--- src/rtl/cpu_debug_ctrl.sv ---
// Debug controller: boots the CPU, gates its clock for run/step,
// and streams pc, inst, register file and a memory window out on request.
module cpu_debug_ctrl #(
  parameter int          NREG       = 32,
  parameter int          MEM_WORDS  = 16,
  parameter logic [31:0] MEM_BASE   = 32'h0,
  parameter int          RESET_HOLD = 10
) (
  input  logic        clk,
  input  logic        reset,
  input  logic        cmd_valid,
  output logic        cmd_ready,
  input  logic [1:0]  cmd_op,
  input  logic [15:0] cmd_arg,
  output logic        cpu_resetn,
  output logic        cpu_clk_en,
  input  logic [31:0] cpu_pc,
  input  logic [31:0] cpu_inst,
  output logic [4:0]  rf_addr,
  input  logic [31:0] rf_data,
  output logic [31:0] mem_addr,
  input  logic [31:0] mem_data,
  output logic        dump_valid,
  input  logic        dump_ready,
  output logic [31:0] dump_data,
  output logic        dump_last,
  output logic [31:0] cycle_count
);

  typedef enum logic [2:0] {
    BOOT, IDLE, RUN, STEP, DUMP
  } state_e;

  localparam logic [8:0]  RF_END    = 9'(2 + NREG);
  localparam logic [8:0]  LAST_BEAT = 9'(1 + NREG + MEM_WORDS);
  localparam logic [31:0] HOLD_MAX  = 32'(RESET_HOLD - 1);

  localparam logic [1:0] OP_RUN  = 2'b00;
  localparam logic [1:0] OP_STEP = 2'b01;
  localparam logic [1:0] OP_HALT = 2'b10;
  localparam logic [1:0] OP_DUMP = 2'b11;

  state_e      state_q, state_d;
  logic [31:0] hold_q, hold_d;
  logic [15:0] step_q, step_d;
  logic [8:0]  beat_q, beat_d;
  logic        phase_q, phase_d;
  logic        resetn_q, resetn_d;
  logic        clk_en_q, clk_en_d;
  logic        ready_q, ready_d;
  logic        valid_q, valid_d;
  logic [31:0] data_q, data_d;
  logic        last_q, last_d;
  logic [4:0]  rf_addr_q, rf_addr_d;
  logic [31:0] mem_addr_q, mem_addr_d;
  logic [31:0] cycle_q, cycle_d;
  logic [31:0] mem_off;
  logic        acc;

  assign acc = cmd_valid & ready_q;

  always_comb begin
    state_d    = state_q;
    hold_d     = hold_q;
    step_d     = step_q;
    beat_d     = beat_q;
    phase_d    = phase_q;
    resetn_d   = resetn_q;
    clk_en_d   = clk_en_q;
    ready_d    = ready_q;
    valid_d    = valid_q;
    data_d     = data_q;
    last_d     = last_q;
    rf_addr_d  = '0;
    mem_addr_d = MEM_BASE;
    mem_off    = '0;
    cycle_d    = cycle_q + {31'd0, clk_en_q};

    unique case (state_q)
      BOOT: begin
        resetn_d = 1'b0;
        clk_en_d = 1'b0;
        ready_d  = 1'b0;
        hold_d   = hold_q + 32'd1;
        if (hold_q == HOLD_MAX) begin
          state_d  = IDLE;
          resetn_d = 1'b1;
          ready_d  = 1'b1;
        end
      end
      IDLE: begin
        ready_d  = 1'b1;
        clk_en_d = 1'b0;
        if (acc) begin
          if (cmd_op == OP_RUN) begin
            state_d  = RUN;
            clk_en_d = 1'b1;
          end else if (cmd_op == OP_STEP && cmd_arg != 16'd0) begin
            state_d  = STEP;
            step_d   = cmd_arg;
            clk_en_d = 1'b1;
            ready_d  = 1'b0;
          end else if (cmd_op == OP_DUMP) begin
            state_d = DUMP;
            ready_d = 1'b0;
            beat_d  = '0;
            phase_d = 1'b0;
          end
        end
      end
      RUN: begin
        if (acc && cmd_op == OP_HALT) begin
          state_d  = IDLE;
          clk_en_d = 1'b0;
        end
      end
      STEP: begin
        step_d = step_q - 16'd1;
        if (step_q == 16'd1) begin
          state_d  = IDLE;
          clk_en_d = 1'b0;
          ready_d  = 1'b1;
        end
      end
      DUMP: begin
        if (!phase_q) begin
          // address settled during the setup cycle; capture now
          phase_d = 1'b1;
          valid_d = 1'b1;
          last_d  = (beat_q == LAST_BEAT);
          if (beat_q == 9'd0)
            data_d = cpu_pc;
          else if (beat_q == 9'd1)
            data_d = cpu_inst;
          else if (beat_q < RF_END)
            data_d = rf_data;
          else
            data_d = mem_data;
        end else if (dump_ready) begin
          valid_d = 1'b0;
          last_d  = 1'b0;
          if (last_q) begin
            state_d = IDLE;
            ready_d = 1'b1;
          end else begin
            beat_d  = beat_q + 9'd1;
            phase_d = 1'b0;
          end
        end
      end
      default: state_d = BOOT;
    endcase

    if (state_d == DUMP) begin
      if (beat_d >= 9'd2 && beat_d < RF_END)
        rf_addr_d = 5'(beat_d - 9'd2);
      if (beat_d >= RF_END) begin
        mem_off    = 32'(beat_d - RF_END);
        mem_addr_d = MEM_BASE + (mem_off << 2);
      end
    end
  end

  always_ff @(posedge clk) begin
    if (reset) begin
      state_q    <= BOOT;
      hold_q     <= '0;
      step_q     <= '0;
      beat_q     <= '0;
      phase_q    <= 1'b0;
      resetn_q   <= 1'b0;
      clk_en_q   <= 1'b0;
      ready_q    <= 1'b0;
      valid_q    <= 1'b0;
      data_q     <= '0;
      last_q     <= 1'b0;
      rf_addr_q  <= '0;
      mem_addr_q <= MEM_BASE;
      cycle_q    <= '0;
    end else begin
      state_q    <= state_d;
      hold_q     <= hold_d;
      step_q     <= step_d;
      beat_q     <= beat_d;
      phase_q    <= phase_d;
      resetn_q   <= resetn_d;
      clk_en_q   <= clk_en_d;
      ready_q    <= ready_d;
      valid_q    <= valid_d;
      data_q     <= data_d;
      last_q     <= last_d;
      rf_addr_q  <= rf_addr_d;
      mem_addr_q <= mem_addr_d;
      cycle_q    <= cycle_d;
    end
  end

  assign cmd_ready   = ready_q;
  assign cpu_resetn  = resetn_q;
  assign cpu_clk_en  = clk_en_q;
  assign rf_addr     = rf_addr_q;
  assign mem_addr    = mem_addr_q;
  assign dump_valid  = valid_q;
  assign dump_data   = data_q;
  assign dump_last   = last_q;
  assign cycle_count = cycle_q;

endmodule

--- config.mk ---
export PLATFORM = ihp-sg13g2
export DESIGN_NAME = cpu_debug_ctrl
export DESIGN_NICKNAME = d
export VERILOG_FILES = /design/src/rtl/cpu_debug_ctrl.sv
export SDC_FILE = /design/constraint.sdc
export NUM_CORES = 1
export LEC_CHECK = 0
export BUFFER_PORTS_ARGS = -buffer_cell sg13g2_buf_2
export CAP_MARGIN = 40
export CORE_UTILIZATION = 30
export CTS_BUF_LIST = sg13g2_buf_4 sg13g2_buf_8 sg13g2_buf_16
export DETAILED_ROUTE_END_ITERATION = 16
export PLACE_DENSITY = 0.61
export SETUP_SLACK_MARGIN = 0.3
export SLEW_MARGIN = 15
export SYNTH_ARGS = -nofsm -noshare
export SYNTH_HDL_FRONTEND = slang
export SYNTH_SLANG_ARGS = --single-unit
export TNS_END_PERCENT = 100
--- constraint.sdc ---
create_clock -name clk -period 1.71 [get_ports clk]
set_clock_uncertainty 0.1 [all_clocks]
set_input_delay 0.2565 -clock clk [delete_from_list [all_inputs] [get_ports clk]]
set_output_delay 0.2565 -clock clk [all_outputs]
set_load 0.01 [all_outputs]
==> results of run 1 <==
-- worst paths after layout --
path	end	start	cells past startpoint	slack [ns]
setup / recovery	rf_addr[4]	state_q[0]	8	0.18
setup reg to reg	rf_addr[4]	state_q[0]	8	0.18
hold / removal	step_q[0]	cmd_arg[0]	3	0.05
hold reg to reg	dump_data[5]	dump_data[5]	2	0.18
-- synthesized netlist by cell type, types with 2 or more instances --
| master | n | share of area [%] |
|---|---|---|
| nor3_2 | 4 | 0.42 |
| nor2_1 | 113 | 5.3 |
| a221oi_1 | 6 | 0.56 |
| a22oi_1 | 3 | 0.21 |
| mux2_1 | 44 | 5.2 |
| nor2b_1 | 46 | 2.7 |
| buf_4 | 5 | 0.47 |
| nor3_1 | 23 | 1.3 |
| and3_1 | 7 | 0.57 |
| nand3_1 | 38 | 2.2 |
| nor2_2 | 2 | 0.14 |
| xnor2_1 | 23 | 2.2 |
| and2_1 | 16 | 0.94 |
| buf_2 | 6 | 0.35 |
| or3_1 | 5 | 0.41 |
| inv_1 | 21 | 0.74 |
| nor4_1 | 19 | 1.3 |
| nand4_1 | 24 | 1.7 |
| a21o_1 | 6 | 0.49 |
| or4_1 | 3 | 0.28 |
| or2_1 | 6 | 0.35 |
| nor4_2 | 3 | 0.42 |
| buf_1 | 81 | 3.8 |
| o21ai_1 | 102 | 6.0 |
| nand2_1 | 125 | 5.9 |
| buf_8 | 3 | 0.46 |
| a21oi_2 | 3 | 0.28 |
| nand2b_1 | 3 | 0.18 |
| xor2_1 | 43 | 4.0 |
| nand3b_1 | 3 | 0.25 |
| and3_2 | 2 | 0.16 |
| dfrbpq_1 | 145 | 46 |
| and4_1 | 7 | 0.66 |
| a21oi_1 | 67 | 3.9 |
-- cell families after synthesis --
family / synth area share [%]
flip-flops: 45.9
XOR/XNOR: 6.19
AND/OR/NAND/NOR: 25.3
AO/OA/AOI/OAI: 11.5
other: 0.0938
multiplexers: 5.16
buffers and inverters: 5.86
-- per-layer routing --
layer / up-vias / GRT usage [%] / part of all wire (%)
Metal1: 4506 / - / -
Metal2: 3678 / 17.3 / 55
Metal3: 159 / 10.9 / 43
Metal4: 2 / 0.0188 / 1.9
Metal5: - / 0 / 0.011
-- timing repair --
action / CTS / global route
hold buffers: 2 / 0
setup endpoints to repair: 104 / 115
pin swaps: 38 / 43
resized for setup: 63 / 91
setup buffers: 51 / 42
hold endpoints to repair: 2 / 0
-- final cells by class --
cell class | instances | area [um^2]
Fill cell | 3158 | 28600
Tie cell | 148 | 1070
Timing Repair Buffer | 449 | 4230
Clock buffer | 49 | 1500
Sequential cell | 145 | 7150
Clock inverter | 15 | 81.6
Inverter | 22 | 123
Multi-Input combinational cell | 747 | 7760
-- where the power goes --
group          switching, mW  internal [mW]
clock network           1.22           2.80
registers            0.00425           4.61
logic                  0.168          0.174
-- flip-flops by register name (all words and copies together) (netlist names) --
name,flops
cmd_ready,1
cycle_count,32
rf_addr,5
mem_addr,10
state_q,3
beat_q,9
dump_data,32
hold_q,32
cpu_clk_en,1
step_q,16
cpu_resetn,1
dump_last,1
phase_q,1
dump_valid,1
-- critical path, delay by kind of cell, from the launching register on --
kind,cells,cell delay (ns)
buffers and inverters,2,0.22
flip-flops,1,0.20
AND/OR/NAND/NOR,4,0.62
AO/OA/AOI/OAI,2,0.26
-- per-stage QoR --
stage,util (%),std cells,setup WS [ns]
final,43.4,1575,0.183
after global routing,43.4,1575,0.0862
after CTS,41.9,1533,0.242
after detailed placement,37.3,1416,0.0712
after global placement,37.3,1415,0.0889
after floorplan,-,1157,0.174
==> flow_summary.json, run 1 <==
{
  "final_cell_mix": "buf_2, tiehi, buf_1",
  "routabilityCongestion": 0.504,
  "syn_avg_cell_area_um2": 15.3,
  "critical_path.cell_chain": "or2_2 -> buf_4 -> nor2_2 -> a221oi_1 -> buf_2 -> or3_1 -> a21oi_2 -> and3_1",
  "post-dp-hpwl_mm": 28.7,
  "yosys_warnings": 1,
  "detail_route.wl_per_cell_um": 23.6,
  "core-area_um2": 50500,
  "vias": 8345,
  "cts_buffers": 49,
  "path_clk_slew_ns": 0.02,
  "synthDistinctLibCells": 38,
  "port_buffers": 253,
  "max_slew_margin_pct": 89.1,
  "drv_fanout": 1,
  "clkLatencyLatePin_ns": 0.38,
  "die_h_um": 262,
  "diodes": 0,
  "ys_ff_latch": 145,
  "critPathMaxFanout": 6,
  "antenna_found_initial": 0,
  "cts.sinks": 145,
  "first_pass_iters": 4,
  "cts_root_buf": "buf_8",
  "drv_cap": 0,
  "slowest_stage": "dfrbpq_2",
  "cts_max_level": 5,
  "tightestPinTransition_ns": 0.273,
  "whs_ns": 0.0458,
  "p_leak_nw": 1910,
  "grt_pass1_vias": 8340,
  "drive_gt1_share_pct": 30.2,
  "period_needed_ns": 1.53,
  "finalSetupViolations": 0,
  "grt_max_degree": 17,
  "synth_area_um2": 15500,
  "cp-start-kind": "register",
  "fin_crit_sh_pct": 89.3,
  "ys.flop_type": "dfrbpq_1",
  "status": "finished, violations left",
  "cp.required_ns": 1.86,
  "violations": "max-fanout violations",
  "start_util_pct": 30.6,
  "clk_path_buf_depth": 3,
  "path_class": "register to register",
  "layout_commonest_cell": "buf_2",
  "vdd_drop_max_v": 0.00704,
  "metal2Wirelength_mm": 20.5,
  "drc_errors": 0,
  "cp-end-kind": "register",
  "p_per_area_nw_per_um2": 409,
  "rsz0062_at_grt": "true",
  "min_path_type": "input port to register",
  "cpPeakStageDelay_ns": 0.20,
  "hold_viol": 0,
  "wl_metal4_um": 719,
  "netlist_instances": 1011,
  "synth_seq_area_share_pct": 45.9,
  "grt_use_total_pct": 6.90,
  "die_x_um": 262,
  "nets": 1712,
  "power.total_mw": 8.97,
  "die-area_um2": 68700,
  "via_per_inst": 5.30,
  "grt_pass1_wl_mm": 55.7,
  "drt_iter0_drc": 417,
  "fin_area_um2": 21900,
  "fmax_mhz": 655,
  "grt_overflow": 0,
  "dr_wl_metal3_mm": 15.9,
  "wirelength_mm": 37.1,
  "area_delta_synth_final_pct": 41.7,
  "ios": 256,
  "place_area_um2": 18900,
  "cts_tree": "done",
  "drv_slew": 0,
  "rows": 59,
  "final.setup.tns_ns": 0,
  "cp.arrival_ns": 1.67,
  "drtAntennaViolNets": 0,
  "tap_cells": 0
}
Power figures use the tool's default switching activity.
==> run 2, diff against run 1 <==
- ABC_AREA: not set -> 1
- REMOVE_ABC_BUFFERS: not set -> 1
==> run 2 against run 1 <==
The run ends with max-fanout violations, negative setup slack unresolved. Largest power group unchanged. Largest cell class is now sequential cells. Final cell count increased by 11%. Die area fell by 3.5%. Routed wire length is 4.8% higher. Critical path type unchanged. Sequential cell count stayed put. Clock-buffer cell count unchanged. Final area grew 6.9%. Sequential share of layout area down 2.2 points. Power is 0.42% higher.
==> flow_summary.json, run 2 <==
{
  "status": "finished, violations left",
  "violations": "max-fanout violations, negative setup slack",
  "drv_cap": 0,
  "port_buffers": 253,
  "vdd_drop_max_v": 0.0118,
  "syn_avg_cell_area_um2": 14.5,
  "critical_path.cell_chain": "inv_1 -> nor2_2 -> inv_1 -> nor2_1 -> buf_2 -> nor2_2 -> a21oi_2 -> inv_2 -> o21ai_1 -> nand2_2 -> nor2_2 -> nand2_2 -> nand2_2 -> nand2_2 -> nor2_2 -> nand2_2 -> nor2_2 -> inv_4 -> nor2_2",
  "p_per_area_nw_per_um2": 385,
  "cp.arrival_ns": 1.92,
  "antenna_found_initial": 0,
  "die_x_um": 257,
  "fin_crit_sh_pct": 104,
  "layout_commonest_cell": "buf_2",
  "cts_root_buf": "buf_8",
  "path_common_cell": "nor2_2",
  "routabilityCongestion": 0.642,
  "core-area_um2": 48600,
  "die-area_um2": 66300,
  "cp-end-kind": "register",
  "drv_fanout": 1,
  "ios": 256,
  "via_per_inst": 5.10,
  "drv_slew": 0,
  "yosys_warnings": 1,
  "drive_gt1_share_pct": 35.2,
  "cp.required_ns": 1.85,
  "path_delay_family": "simple AND/OR/NAND/NOR gates",
  "slowest_stage": "dfrbpq_1",
  "netlist_instances": 1027,
  "cpPeakStageDelay_ns": 0.20,
  "clk_path_buf_depth": 3,
  "cts.sinks": 145,
  "pre_cts_slack_ns": -0.178,
  "worst_slack_ns": -0.0714,
  "fmax_mhz": 561,
  "grt_max_degree": 17,
  "drt_iter0_drc": 328,
  "p_leak_nw": 1730,
  "period_needed_ns": 1.78,
  "post-dp-hpwl_mm": 29.4,
  "final_util_pct": 48.2,
  "crit_buf_inv": 5,
  "final_cell_mix": "buf_2, buf_1, inv_1",
  "diodes": 0,
  "synthDistinctLibCells": 36,
  "grt_pass1_wl_mm": 59.2,
  "area_delta_synth_final_pct": 57.9,
  "ys.flop_type": "dfrbpq_1",
  "detail_route.wl_per_cell_um": 22.2,
  "tap_cells": 0,
  "ys_ff_latch": 145,
  "clkLatencyLatePin_ns": 0.37,
  "vias": 8930,
  "die_h_um": 257,
  "cts_tree": "done",
  "cp-start-kind": "register",
  "critPathMaxFanout": 5,
  "drc_errors": 0,
  "synth_seq_area_share_pct": 47.9,
  "fill_cells": 2866,
  "wirelength_mm": 38.9,
  "cts_buffers": 49,
  "path_clk_slew_ns": 0.03,
  "min_path_type": "input port to register",
  "tightestPinTransition_ns": 0.249,
  "yosys.area.top_type_share_pct": 47.9,
  "synth_area_um2": 14800,
  "rsz0062_at_grt": "true",
  "grt_pass1_vias": 9168,
  "hold_viol": 0,
  "yosysMostFrequentCell": "inv_1",
  "yosys-top-cells-area": "dfrbpq_1, o21ai_1, inv_1",
  "nets": 1888,
  "path_class": "register to register",
  "max_slew_margin_pct": 90.1,
  "rows": 58,
  "drtAntennaViolNets": 0,
  "start_util_pct": 30.5,
  "grt_overflow": 0,
  "yosys.area.top_type": "dfrbpq_1",
  "grt_use_total_pct": 7.60,
  "whs_ns": 0.0379,
  "cts_max_level": 5,
  "final.setup.tns_ns": -1.04,
  "first_pass_iters": 4,
  "finalSetupViolations": 27,
  "synth_commonest_cells": "inv_1, dfrbpq_1, nor2_1"
}
==> run 2: changes by cell type after synthesis, sizes merged, moves of 11 or more <==
cell / previous run / this run
nand3: 38 / 17
nor2: 115 / 128
inv: 22 / 177
buf: 95 / 69
and2: 16 / 5
xnor2: 23 / 6
nor3: 27 / 66
a21oi: 70 / 86
a221oi: 6 / 39
mux2: 44 / 32
xor2: 43 / 1
nand2: 126 / 88
nor2b: 46 / 8
==> run 2: layer usage <==
| layer | GRT usage [%] | wire (um) |
|---|---|---|
| Metal2 | 17.8 | 19600 |
| Metal3 | 12.8 | 18000 |
| Metal5 | 0 | 0 |
| Metal4 | 0.183 | 1230 |
==> run 2: power breakdown <==
group	internal [mW]	switching, mW
clock network	2.80	1.26
logic	0.179	0.165
registers	4.60	0.00297
total	7.58	1.43
==> run 2: cell families after synthesis <==
group / Yosys count / synth area share (%)
AOI/OAI and AO/OA: 231 / 15.6
buffers and inverters: 246 / 10.1
DFF: 145 / 47.9
muxes: 32 / 3.91
other: 2 / 0.0978
xor gates and xnor gates: 7 / 0.685
and+or+nand+nor: 364 / 21.7
==> run 2: path summary, 6_finish.rpt <==
kind | start | to | slack [ns] | cells after the start
hold / removal | cpu_pc[30] | dump_data[30] | 0.04 | 3
hold reg to reg | hold_q[31] | hold_q[31] | 0.20 | 1
setup / recovery | state_q[0] | rf_addr[3] | -0.07 | 19
setup reg to reg | state_q[0] | rf_addr[3] | -0.07 | 19
==> run 2: final cells by class <==
cell class	instances	area (um^2)	share of cell area, %
Timing Repair Buffer	583	5680	24.2
Sequential cell	145	7130	30.4
Inverter	177	1050	4.49
Clock inverter	15	81.6	0.348
Multi-Input combinational cell	634	6910	29.5
Clock buffer	49	1500	6.42
Tie cell	148	1070	4.58
==> run 2: what timing repair did <==
action | 4_1_cts | 5_1_grt
pin swaps | 91 | 58
hold buffers | 32 | 0
setup endpoints to repair | 98 | 118
setup buffers | 90 | 27
gates resized for setup | 185 | 91
endpoints found under the hold margin | 32 | 0
==> run 2: tightest hold or removal path: stages <==
cell and delay, ns:
buf_2 0.06, a21oi_1 0.08, a221oi_1 0.07
==> run 2: through the flow <==
stage,area [um^2],total power [mW],instances
5_1_grt,23400,9.30,1751
2_1_floorplan,15400,4.73,1104
4_1_cts,22800,9.08,1724
6_report,23400,9.01,1751
3_3_place_gp,19100,4.92,1538
3_5_place_dp,19100,4.92,1538
==> run 3, diff against run 2 <==
- PLACE_DENSITY: 0.61 -> 0.48
==> run 3 against run 2 <==
Clock power hardly changed. Sequential share of layout area is 1.0 points higher. Worst setup slack worse by 0.049 ns. The run still ends with max-fanout violations, negative setup slack unresolved. Non-clock buffer count fell by 44.
==> flow_summary.json, run 3 (same netlist as run 2, synthesis figures left out) <==
{
  "fin_area_um2": 22600,
  "status": "finished, violations left",
  "routabilityCongestion": 0.644,
  "clk_path_buf_depth": 3,
  "grt_max_degree": 17,
  "cp.required_ns": 1.86,
  "cts_root_buf": "buf_8",
  "cts_max_level": 5,
  "drc_errors": 0,
  "die-area_um2": 66300,
  "path_common_cell": "nand2_2",
  "detail_route.wl_per_cell_um": 23.2,
  "drive_gt1_share_pct": 32.7,
  "drtAntennaViolNets": 0,
  "cts_tree": "done",
  "final_util_pct": 46.5,
  "multiInputGateArea_um2": 6720,
  "tightestPinTransition_ns": 0.285,
  "port_buffers": 253,
  "grt_use_total_pct": 7.72,
  "grt_pass1_vias": 8876,
  "slowest_stage": "dfrbpq_1",
  "regArea_um2": 7120,
  "instances_no_fill": 1707,
  "wirelength_mm": 39.5,
  "start_util_pct": 30.5,
  "p_leak_nw": 1750,
  "min_path_type": "input port to register",
  "final.setup.tns_ns": -1.09,
  "drv_cap": 0,
  "place_inst": 1555,
  "crit_buf_inv": 6,
  "drt_iter0_drc": 421,
  "critical_path.cell_chain": "nand2_2 -> nor3_2 -> nand4_1 -> buf_2 -> nor3_2 -> buf_1 -> buf_2 -> nand2_2 -> inv_4 -> nand2_2 -> inv_4 -> nand2_2 -> nor3_2 -> nand2_2 -> nor2_2 -> nand2_2 -> inv_4 -> nand2_2 -> o21ai_1 -> a21oi_1",
  "drv_fanout": 1,
  "cpPeakStageDelay_ns": 0.18,
  "pre_cts_slack_ns": -0.194,
  "drv_slew": 0,
  "path_clk_slew_ns": 0.03,
  "grt_pass1_wl_mm": 59.0,
  "place_area_um2": 19300,
  "finalSetupViolations": 26,
  "dr_wl_metal3_mm": 16.8,
  "die_x_um": 257,
  "layout_commonest_cell": "buf_2",
  "final_cell_mix": "buf_2, buf_1, inv_1",
  "fill_cells": 3048,
  "critPathMaxFanout": 3,
  "tap_cells": 0,
  "post-dp-hpwl_mm": 31.1,
  "period_needed_ns": 1.83,
  "path_class": "register to register",
  "rows": 58,
  "worst_slack_ns": -0.120,
  "whs_ns": 0.0191,
  "grt_overflow": 0,
  "wl_metal4_um": 602,
  "p_per_area_nw_per_um2": 396,
  "diodes": 0,
  "core-area_um2": 48600,
  "area_delta_synth_final_pct": 52.5,
  "cp-end-kind": "register",
  "antenna_found_initial": 0,
  "cp.arrival_ns": 1.98,
  "cts.sinks": 145,
  "power.total_mw": 8.97,
  "fin_crit_sh_pct": 107,
  "cts_buffers": 49,
  "max_slew_margin_pct": 88.6,
  "metal2Wirelength_mm": 22.1,
  "cp-start-kind": "register",
  "hold_viol": 0,
  "ios": 256,
  "via_per_inst": 5.08,
  "fmax_mhz": 546,
  "first_pass_iters": 4,
  "die_h_um": 257,
  "vdd_drop_max_v": 0.0107,
  "violations": "max-fanout violations, negative setup slack",
  "vias": 8671,
  "rsz0062_at_grt": "true",
  "path_delay_family": "simple AND/OR/NAND/NOR gates",
  "clkLatencyLatePin_ns": 0.37,
  "nets": 1844,
  "r2r_setup_slack_ns": -0.12
}
==> run 3: cell types whose count changed in the layout (fill, tap and decap cells not counted), moves of 6 or more <==
cell | before | now
nor2_2 | 53 | 39
nor2_1 | 75 | 89
dlygate4sd3_1 | 32 | 11
a21oi_1 | 44 | 73
a21oi_2 | 42 | 13
buf_1 | 213 | 197
dfrbpq_2 | 14 | 8
dfrbpq_1 | 131 | 137
buf_2 | 304 | 298
==> run 3: worst paths after layout <==
| kind | to | from | depth (start not counted) |
|---|---|---|---|
| worst max-delay path | cycle_count[21] | cycle_count[0] | 20 |
| worst min register to register | hold_q[31] | hold_q[31] | 1 |
| worst min-delay path | dump_data[14] | cpu_pc[14] | 3 |
| worst max register to register | cycle_count[21] | cycle_count[0] | 20 |
==> run 3: per-layer routing <==
metal	global-route usage [%]	share of wire, %	vias up
Metal2	19.5	56	3839
Metal1	-	-	4727
Metal3	12.1	42	105
Metal5	0	0	-
Metal4	0	1.5	0
==> run 3: power by group <==
| part | internal (mW) | switching [mW] | total [mW] |
|---|---|---|---|
| sequential | 4.60 | 0.00302 | 4.60 |
| combinational | 0.153 | 0.155 | 0.308 |
| clock | 2.80 | 1.26 | 4.06 |
==> run 3: layout make-up <==
class	instances	share of cell area, %
Clock buffer	49	6.65
Tie cell	148	4.75
Inverter	177	4.66
Timing Repair Buffer	539	22.4
Sequential cell	145	31.5
Multi-Input combinational cell	634	29.7
Clock inverter	15	0.361
==> run 3: tightest hold or removal path: stages <==
cell and delay, ns:
buf_2 0.06, a21oi_1 0.07, a221oi_1 0.06
==> run 3: timing repair <==
action | 4_1_cts | 5_1_grt
resized for setup | 102 | 90
setup buffers | 52 | 25
cloned | 0 | 0
pin swaps | 51 | 57
hold endpoints to repair | 9 | 2
endpoints found under the setup margin | 101 | 130
hold buffers | 9 | 2
